==> config.mk <==
export PLATFORM = ihp-sg13g2
export DESIGN_NAME = hqm_aw_rx_sync
export DESIGN_NICKNAME = d
export VERILOG_FILES = /design/src/rtl/hqm_aw_rx_sync_pkg.sv /design/src/rtl/hqm_aw_rx_sync.sv
export SDC_FILE = /design/constraint.sdc
export NUM_CORES = 1
export LEC_CHECK = 0
export ABC_CLOCK_PERIOD_IN_PS = 3200
export BUFFER_PORTS_ARGS = -buffer_cell sg13g2_buf_2
export CORE_ASPECT_RATIO = 1.4
export CORE_MARGIN = 20
export CORE_UTILIZATION = 50
export CTS_BUF_LIST = sg13g2_buf_4 sg13g2_buf_8
export CTS_CLUSTER_DIAMETER = 150
export CTS_CLUSTER_SIZE = 4
export DETAILED_ROUTE_END_ITERATION = 16
export PLACE_DENSITY_LB_ADDON = 0.08
export SLEW_MARGIN = 30
export SYNTH_ARGS = -nofsm -noshare
export SYNTH_HDL_FRONTEND = slang
export SYNTH_SLANG_ARGS = --single-unit
==> constraint.sdc <==
create_clock -name hqm_gated_clk -period 3.2 [get_ports hqm_gated_clk]
set_input_delay 0.64 -clock hqm_gated_clk [delete_from_list [all_inputs] [get_ports hqm_gated_clk]]
set_output_delay 0.64 -clock hqm_gated_clk [all_outputs]
set_load 0.01 [all_outputs]
==> src/rtl/hqm_aw_rx_sync_pkg.sv <==
// Shared status-word layout for the HQM rx/tx sync buffers.
package hqm_aw_rx_sync_pkg;

    localparam int ST_W        = 7;
    localparam int ST_OCC_LSB  = 0;
    localparam int ST_OCC_MSB  = 3;
    localparam int ST_FULL     = 4;
    localparam int ST_EMPTY    = 5;
    localparam int ST_ERR      = 6;

endpackage

==> src/rtl/hqm_aw_rx_sync.sv <==
// Receive-side sync buffer on the gated unit clock.
// Circular store, wake request, occupancy/idle/error status.
module hqm_aw_rx_sync
    import hqm_aw_rx_sync_pkg::*;
#(
    parameter int WIDTH          = 32,
    parameter int DEPTH          = 2,
    parameter int RESET_DATAPATH = 1
) (
    input  logic             hqm_gated_clk,
    input  logic             hqm_gated_rst,
    input  logic             enable,
    input  logic             rst_prep,
    output logic             wake,
    output logic             idle,
    output logic [ST_W-1:0]  status,
    input  logic             in_valid,
    output logic             in_ready,
    input  logic [WIDTH-1:0] in_data,
    output logic             out_valid,
    input  logic             out_ready,
    output logic [WIDTH-1:0] out_data
);

    localparam int PW = (DEPTH > 1) ? $clog2(DEPTH) : 1;
    localparam logic [PW-1:0] P_LAST = PW'(DEPTH - 1);
    localparam logic [3:0]    C_FULL = 4'(DEPTH);

    logic [WIDTH-1:0] r_mem [DEPTH];
    logic [PW-1:0]    r_wp;
    logic [PW-1:0]    r_rp;
    logic [3:0]       r_cnt;
    logic             r_stall;
    logic             r_err;

    logic w_empty;
    logic w_full;
    logic w_push;
    logic w_pop;

    function automatic logic [PW-1:0] f_inc(input logic [PW-1:0] p);
        return (p == P_LAST) ? '0 : p + 1'b1;
    endfunction

    assign w_empty   = (r_cnt == 4'd0);
    assign w_full    = (r_cnt == C_FULL);
    assign in_ready  = ~w_full & ~rst_prep;
    assign out_valid = ~w_empty & enable & ~rst_prep;
    assign w_push    = in_valid & in_ready;
    assign w_pop     = out_valid & out_ready;
    assign out_data  = r_mem[r_rp];

    assign wake = ~w_empty | in_valid;
    assign idle = ~rst_prep & w_empty & ~in_valid;

    always_comb begin
        status = '0;
        status[ST_OCC_MSB:ST_OCC_LSB] = r_cnt;
        status[ST_FULL]  = w_full;
        status[ST_EMPTY] = w_empty;
        status[ST_ERR]   = r_err;
    end

    always_ff @(posedge hqm_gated_clk) begin
        if (hqm_gated_rst) begin
            r_wp    <= '0;
            r_rp    <= '0;
            r_cnt   <= '0;
            r_stall <= 1'b0;
            r_err   <= 1'b0;
        end else begin
            if (w_push) r_wp <= f_inc(r_wp);
            if (w_pop)  r_rp <= f_inc(r_rp);
            r_cnt   <= r_cnt + {3'b0, w_push} - {3'b0, w_pop};
            r_stall <= in_valid & ~in_ready;
            // An offer withdrawn after being refused breaks the handshake.
            if (r_stall & ~in_valid) r_err <= 1'b1;
        end
    end

    always_ff @(posedge hqm_gated_clk) begin
        if (hqm_gated_rst && (RESET_DATAPATH != 0)) begin
            for (int i = 0; i < DEPTH; i++) r_mem[i] <= '0;
        end else if (w_push && !hqm_gated_rst) begin
            r_mem[r_wp] <= in_data;
        end
    end

endmodule

==> impl_results.md, run 1 <==
* Overflow after GRT at 0
* Die area at about 25000 sq um
* Sum Neg Setup Slack at 0 ns
* Synth top area cells: dfrbpq_1, mux2_1, and4_1
* Most frequent cell after synthesis: dfrbpq_1
* Syn avg cell area at roughly 22 sq um
* Synth Cell Area at 6910 sq um
* Hold Path Class: reg2reg
* Ports at just over 80
* Failing checks: max-fanout violations
* Total Nets Final at approximately 530
* Hold_buf cts at 0
* Diode count at 0
* Worst Skew at between 0.003 and 0.004 ns
* Final Setup Violations at 0
* Initial antenna violation count at 0
* Pin count of the biggest net entering global routing at 17
* Worst slew pin tran at 0.444 ns
* GPL Wtd Cong at between 0.5 and 0.6
* Crit end category: output pin
* Worst skew pair latency at 0.34 ns
* DP Wirelength at roughly 10 mm
* Die outline width at around 140 um
* Crit share post-route at around 65%
* Final WS setup at 1.13 ns
* H-tree depth at 4
* Post-route minimum period at between 2 and 2.5 ns
* GRT Resource Usage Total at ~7.4%
* Reg2reg path depth at 8
* Maxcap violations at 0
* Post-synthesis sequential element count at 73
* CTS Root Cell: buf_4
* Critical Path End: out_data[11]
* CP Max Fanout at 8
* Post-Synthesis Cells at between 300 and 400
* Max Root-Sink Buffers at 2
* Total setup buffers inserted after CTS at 0
* PostCTS Resize Cnt at 0
* Syn. warnings at 1
* # rows at 36
* Final slew viol count at 0
* First-pass GRT wire length at 20.0 mm
* DRC at 0
* Critical Path Start Type: flop
* FF-to-FF Start: r_cnt[2]
* Status: finished, violations left
* Max frequency at ~480 MHz
* Routed Antenna Nets at 0
* Final Hold Viols at 0
* Pins over their fanout limit at 1
* Top cell type by total area after synthesis: dfrbpq_1
* Setup repair after global routing missed its margin: false
* Rel. slew slack at approximately 80%
* Pre-Repair DR Iteration Count at 4
* Core outline area at about 13000 sq um
* Port Buf Inserts at 80
* Post-synth top flop: dfrbpq_1
* Leak at between 300 and 400 nW
* Clock tree sinks at 73
* Number of fill cells at between 700 and 800
* Clk slew on worst S/H paths at approximately 0.030 ns
* Layout cell share with drive strength beyond 1 at a little over a fifth
* Die height at 179 um
* FF-to-FF End: r_mem[0][18]
* Tap Cells at 0
* Critical path type: reg2out
* Layout area overhead at 21.3%
* Pwr/cell area at around 250 nW/um^2
* Sequential share of the synthesized area at roughly 52%
* DRT iter0 DRCs at slightly above 100
* CTS buffer count at 17
* Hold slack at about 0.29 ns
* Netlist cell types at 29
* Reg2reg setup slack at roughly 1.6 ns
* CTS tree: done
* Vias per cell at about 5.3
* Vias post-DR at ~2600
* Synth top cells by count: dfrbpq_1, mux2_1, nor2b_1
* Starting Density at a little over 50%
* Drt wl/cell at between 20 and 30 um
* Worst path arrival time at 1.43 ns
* Vias in the first global route at roughly 3000
* Place WS at 1.06 ns
* VDD IR max at ~5 mV
* Data required, critical path at 2.56 ns
* Routed wire length at between 10 and 15 mm
* Post-synth top area share at between 50% and 60%
cell families after synthesis:
family          share of synthesized area [%]
buf+inv                                  6.91
mux                                      18.1
compound gates                           6.91
flops                                    51.8
xor+xnor                                0.631
other cells                             0.105
simple gates                             15.5
final cells by class:
type	instances	area, sq um	share of cell area [%]
Inverter	4	21.8	0.260
Multi-Input combinational cell	207	2840	34.0
Timing Repair Buffer	114	973	11.6
Sequential cell	73	3580	42.7
Tie cell	73	530	6.33
Clock buffer	17	392	4.68
Clock inverter	7	38.1	0.455
flip-flops by register name, summed over array words and instances, names as in the netlist, named ones only:
register,count
r_cnt,4
r_err,1
r_mem,64
r_rp,1
r_stall,1
r_wp,1
stage by stage:
stage | instances | total power, mW | util (%) | instance area [sq um]
finish | 495 | 2.11 | 62.2 | 8380
global route | 495 | 2.18 | 62.2 | 8380
CTS | 495 | 2.12 | 62.2 | 8380
detailed placement | 471 | 1.49 | 59.0 | 7950
global placement | 471 | 1.49 | 59.0 | 7950
floorplan | 388 | 1.43 | - | 7430
per-layer routing:
| layer | wire [um] | part of all wire (%) | track usage (%) | vias up |
|---|---|---|---|---|
| Metal5 | 0 | 0 | 0 | - |
| Metal4 | 175 | 1.4 | 0 | 0 |
| Metal3 | 5210 | 41 | 10.9 | 23 |
| Metal2 | 7350 | 58 | 19.8 | 1153 |
| Metal1 | - | - | - | 1470 |
where the power goes:
group          internal (mW)  total, mW  switching (mW)
Clock                  0.383      0.632           0.249
Combinational         0.0862      0.179          0.0932
Sequential              1.28       1.30          0.0137
worst min-delay path by stage:
stage,slack [ns],startpoint,endpoint,depth (start not counted)
final,0.29,r_err,r_err,2
after detailed placement,0.28,r_err,r_err,2
after CTS,0.29,r_err,r_err,2
after global routing,0.32,r_err,r_err,2
after global placement,0.28,r_err,r_err,2
after floorplan,0.26,r_err,r_err,2
layout by cell type, fill, tap and decap left out, types with 11 or more instances in the layout:
master,synthesis,final
buf_2,1,80
a21o_1,33,33
inv_1,4,11
tiehi,1,73
buf_1,20,34
buf_8,7,16
dfrbpq_1,73,73
mux2_1,69,69
nor2b_1,36,36
and4_1,32,32
nor2_1,12,12
critical path: stages (launching register included):
cell,delay (ns)
dfrbpq_1,0.25
buf_1,0.25
buf_1,0.28
mux2_1,0.22
buf_2,0.09
Note: power is estimated with default switching activity, not from simulation.
==> run 2: changes to the inputs <==
ABC_CLOCK_PERIOD_IN_PS = 2100   (was 3200)
clock period = 2.1 ns   (was 3.2 ns; I/O delays follow)
==> impl_results.md, run 2 (synthesis results as in run 1) <==
* GPL Wtd Cong at slightly above 0.5
* Placement Cell Area at between 7000 and 8000 sq um
* Ports at 81
* Max Root-Sink Buffers at 2
* Sum Neg Setup Slack at 0 ns
* Metal3 WL post-DR at 5.00 mm
* Max reg flops at 64
* Total Nets Final at roughly 530
* Reg2reg setup slack at 0.66 ns
* CTS buffer count at 17
* H-tree depth at 4
* Crit-path cells: buf_2, buf_1, mux2_1, buf_2
* Worst Skew at 0.00426 ns
* Initial antenna violation count at 0
* Rel. slew slack at between 80% and 90%
* Most used cell along the critical path: buf_2
* Critical Path Start Type: flop
* Tap Cells at 0
* Pwr/cell area at between 300 and 400 nW/um^2
* CTS Root Cell: buf_4
* Core outline area at between 10000 and 15000 sq um
* Max frequency at between 500 and 600 MHz
* Final slew viol count at 0
* Clock tree sinks at 73
* Layout cell share with drive strength beyond 1 at 21.0%
* Final Setup Violations at 0
* Final instance area at ~8400 sq um
* VDD IR max at around 4.1 mV
* Vias post-DR at 2662
* Power share of the combinational group at ~8.5%
* Delay-heaviest family, CP: buffers and inverters
* Critical path type: reg2out
* PostCTS Resize Cnt at 0
* Routed wire length at 13.0 mm
* Largest register by flop count: r_mem
* Total setup buffers inserted after CTS at 0
* Biggest cell delay along the critical path at around 0.32 ns
* # rows at 36
* Number of fill cells at between 600 and 700
* Clk network pwr share at 29.8%
* Biggest regs: r_mem x64, r_cnt x4
* Worst skew pair latency at approximately 0.33 ns
* Hold Path Class: in2reg
* Routed Antenna Nets at 0
* Most frequent cells in the layout: buf_2, dfrbpq_1, tiehi
* DRC at 0
* Layout area overhead at 21.4%
* Maxcap violations at 0
* Crit share post-route at approximately 85%
* Diode count at 0
* Pins over their fanout limit at 1
* Commonest non-fill, non-tap cell in the layout: buf_2
* Post-route minimum period at 1.78 ns
* Critical path's slowest cell: dfrbpq_1
* Vias in the first global route at 2997
* Starting Density at 51.3%
* Port Buf Inserts at 80
* Drt wl/cell at about 26 um
* Worst slew pin tran at 0.444 ns
* Die area at between 20000 and 25000 sq um
* Pre-Repair DR Iteration Count at 4
* Die outline width at ~140 um
* Switching Fraction at between 10% and 20%
* Die height at about 180 um
* DP Wirelength at between 10 and 15 mm
* CTS tree: done
* Crit end category: output pin
* Buf/Inv on CP at 3
* Final Hold Viols at 0
* Hold_buf cts at 0
* Reg power frac at between 60% and 70%
* Leak at approximately 360 nW
* DRT iter0 DRCs at approximately 130
* Int Power at 2.67 mW
* Vias per cell at about 5.4
* Failing checks: max-fanout violations
* Metal2 wire length at just under 8 mm
* Sw Pwr at ~0.54 mW
* First-pass GRT wire length at approximately 20 mm
* Metal4 WL post-DR at about 130 um
* CP Max Fanout at 8
* GRT Resource Usage Total at ~7.5%
* Setup repair after global routing missed its margin: false
* Data required, critical path at 1.68 ns
* Hold slack at approximately 0.29 ns
* Pin count of the biggest net entering global routing at 17
* Status: finished, violations left
* Overflow after GRT at 0
* Clk slew on worst S/H paths at about 0.030 ns
* Worst path arrival time at 1.36 ns
## run 2: cell count changes in the layout (fill, tap and decap cells not counted), sizes merged
| cell | change |
|---|---|
| buf | +1 |
## run 2: path summary, 6_finish.rpt
check               from           end  depth (start not counted)
max                 flop  out_data[21]                          4
min          in_data[25]  r_mem[1][25]                          2
max reg2reg     r_cnt[2]  r_mem[1][16]                          5
min reg2reg        r_err         r_err                          2
## run 2: area by class of cell
cell class	instances	area (sq um)	area share (%)
multi-input cells	207	2840	33.9
clock buffers	17	392	4.67
clock inverters	7	38.1	0.454
tie cells	73	530	6.32
repair buffers	115	982	11.7
inverters	4	21.8	0.260
flip-flops and latches	73	3580	42.7
## run 2: through the flow
stage          cells  setup WS [ns]  utilization [%]  power (mW)
5_1_grt          496          0.199             62.3        3.32
6_report         496          0.318             62.3        3.21
2_1_floorplan    388          0.878                -        2.18
3_3_place_gp     472          0.310             59.1        2.27
4_1_cts          496          0.283             62.3        3.23
3_5_place_dp     472          0.349             59.1        2.27
## run 2: layer usage
metal / track usage [%] / vias to the layer above / share of wire, %
Metal5: 0 / - / 0
Metal2: 21.1 / 1169 / 61
Metal3: 10.3 / 28 / 38
Metal4: 0 / 0 / 0.99
Metal1: - / 1465 / -
## run 2: power by group through the flow
stage	registers, mW	clock network, mW	logic, mW
6_report	1.98	0.958	0.274
5_1_grt	1.98	1.03	0.304
4_1_cts	1.98	0.981	0.276
3_5_place_dp	2.00	0	0.274
3_3_place_gp	2.00	0	0.270
2_1_floorplan	1.99	0	0.190
==> run 3: changes to the inputs <==
ABC_AREA = 1   (was not set)
ABC_CLOCK_PERIOD_IN_PS = 1500   (was 2100)
clock period = 1.5 ns   (was 2.1 ns; I/O delays follow)
==> impl_results.md, run 3 <==
* Commonest non-fill, non-tap cell in the layout: buf_2
* XOR/XNOR Fraction of Synth Area at 0.948%
* Crit-path cells: buf_2, mux2_1, buf_2
* Post-synth top flop: dfrbpq_1
* Initial antenna violation count at 0
* Gr busiest metal: Metal2
* DP Wirelength at about 9.0 mm
* Delay-heaviest family, CP: buffers and inverters
* DRT iter0 DRCs at 97
* Post-route minimum period at 1.39 ns
* Worst slew pin tran at about 0.22 ns
* Vias in the first global route at 2838
* Max Root-Sink Buffers at 2
* Final Setup Violations at 0
* Clk slew on worst S/H paths at ~0.03 ns
* Grt Metal4 use at 0%
* Hold Path Class: in2reg
* Die area at 22800 sq um
* Post-synth top area share at 58.4%
* Setup repair after global routing missed its margin: false
* Ports at 81
* Pins over their fanout limit at 1
* Mux cell area share after synthesis at a little under a tenth
* GPL Wtd Cong at roughly 0.53
* Final Hold Viols at 0
* Synth top cells by count: nand2_1, dfrbpq_1, o21ai_1
* Buf/Inv on CP at 2
* Critical path's slowest cell: dfrbpq_1
* Crit end category: output pin
* Vias post-DR at 2614
* Critical path type: reg2out
* Pre-Repair DR Iteration Count at 4
* Clock tree sinks at 73
* Rel. slew slack at ~90%
* First-pass GRT wire length at roughly 18 mm
* Worst path arrival time at 1.09 ns
* VDD IR max at ~9 mV
* Post-synthesis sequential element count at 73
* Worst Skew at ~0.0043 ns
* Synth Cell Area at approximately 6000 sq um
* Pin count of the biggest net entering global routing at 17
* Worst skew pair latency at approximately 0.33 ns
* Largest register by flop count: r_mem
* Syn. warnings at 1
* Simple-gate area share of the yosys netlist at between 10 and 15%
* Netlist cell types at 23
* Die height at 171 um
* Starting Density at a little over half
* Overflow after GRT at 0
* Status: finished, violations left
* Layout area overhead at 26.9%
* GRT Resource Usage Total at approximately 7.2%
* Die outline width at ~130 um
* Main combinational cell family by area after synthesis: simple AND/OR/NAND/NOR gates
* Most used cell along the critical path: buf_2
* Biggest cell delay along the critical path at about 0.27 ns
* H-tree depth at 4
* # placed instances at ~500
* Synth top area cells: dfrbpq_1, o21ai_1, mux2_1
* Leak at 282 nW
* Total setup buffers inserted after CTS at 0
* Failing checks: max-fanout violations
* CTS tree: done
* Critical Path Start Type: flop
* Final Core Density at between 60% and 70%
* Vias per cell at between 4 and 5
* Data required, critical path at about 1.2 ns
* Biggest regs: r_mem x64, r_cnt x4
* Final slew viol count at 0
* Tap Cells at 0
* Maxcap violations at 0
* Hold slack at around 0.15 ns
* CTS buffer count at 17
* Post-Synthesis Cells at 345
* Hold_buf cts at 0
* Metal3 Use GR at a little over a tenth
* Most frequent cell after synthesis: nand2_1
* Diode count at 0
* # rows at 33
* CP Max Fanout at 8
* Most frequent cells in the layout: buf_2, nand2_1, dfrbpq_1, tiehi, o21ai_1
* Place WS at about 0.12 ns
* Crit share post-route at between 90% and 100%
* Final WS setup at 0.106 ns
* DRC at 0
* CTS Root Cell: buf_4
* Layout cell share with drive strength beyond 1 at about a fifth
* Pwr/cell area at between 600 and 700 nW/um^2
* Metal2 Use GR at 19.0%
* Max reg flops at 64
* Top cell type by total area after synthesis: dfrbpq_1
* Total Nets Final at between 500 and 600
* Sequential share of the synthesized area at 58.4%
* Port Buf Inserts at 80
* Max frequency at between 700 and 800 MHz
* Compound-Gate Fraction of Synth Area at roughly a tenth
* Routed wire length at 11.3 mm
* Syn avg cell area at about 18 sq um
* Drt wl/cell at approximately 21 um
* Routed Antenna Nets at 0
* Core outline area at 11600 sq um
* Finished Layout Cells at roughly 530
* Sum Neg Setup Slack at 0 ns
run 3: changes by cell type in the layout (fill, tap and decap cells not counted), sizes merged, moves of 30 or more:
cell	before	now
mux2	69	32
a21o	33	0
inv	11	47
nor2b	36	6
nand2	1	76
o21ai	0	65
and4	33	0
run 3: cell families (layout without fill, tap and decap cells):
group | Yosys count | after routing
compound gates | 66 | 66
other cells | 1 | 73
xor+xnor | 4 | 4
simple gates | 107 | 107
mux | 32 | 32
buf+inv | 62 | 171
flops | 73 | 73
run 3: final cells by class:
class / count / area [sq um]
inverters: 40 / 218
clock buffers: 17 / 392
fillers: 587 / 3840
tie cells: 73 / 530
multi-input cells: 209 / 2080
clock inverters: 7 / 38.1
flip-flops and latches: 73 / 3580
repair buffers: 107 / 942
run 3: stage by stage:
stage,area [sq um],power [mW]
floorplan,6650,3.19
global placement,7330,3.37
detailed placement,7330,3.38
CTS,7770,4.72
global route,7770,4.86
finish,7770,4.68
run 3: routing by layer:
| layer | share of wire [%] | vias to the layer above | wire length [um] |
|---|---|---|---|
| Metal1 | - | 1455 | - |
| Metal2 | 57 | 1129 | 6410 |
| Metal3 | 42 | 30 | 4760 |
| Metal4 | 1.1 | 0 | 124 |
| Metal5 | 0 | - | 0 |
run 3: worst paths after layout:
path                       from            to  slack [ns]  depth (start not counted)
setup / recovery           flop  out_data[11]        0.11                          3
hold / removal    hqm_gated_rst      r_cnt[2]        0.15                          2
setup reg to reg       r_cnt[2]  r_mem[1][21]        0.17                          9
hold reg to reg     r_mem[1][8]   r_mem[1][8]        0.29                          2
run 3: where the power goes:
group	total (mW)	internal, mW	switching, mW
clock	1.33	0.817	0.513
sequential	2.83	2.78	0.0498
combinational	0.523	0.249	0.273
run 3: repair_timing:
action                                 in CTS  in global routing
setup endpoints to repair                  12                 17
gates resized for setup                     3                  4
endpoints found under the hold margin       0                  0
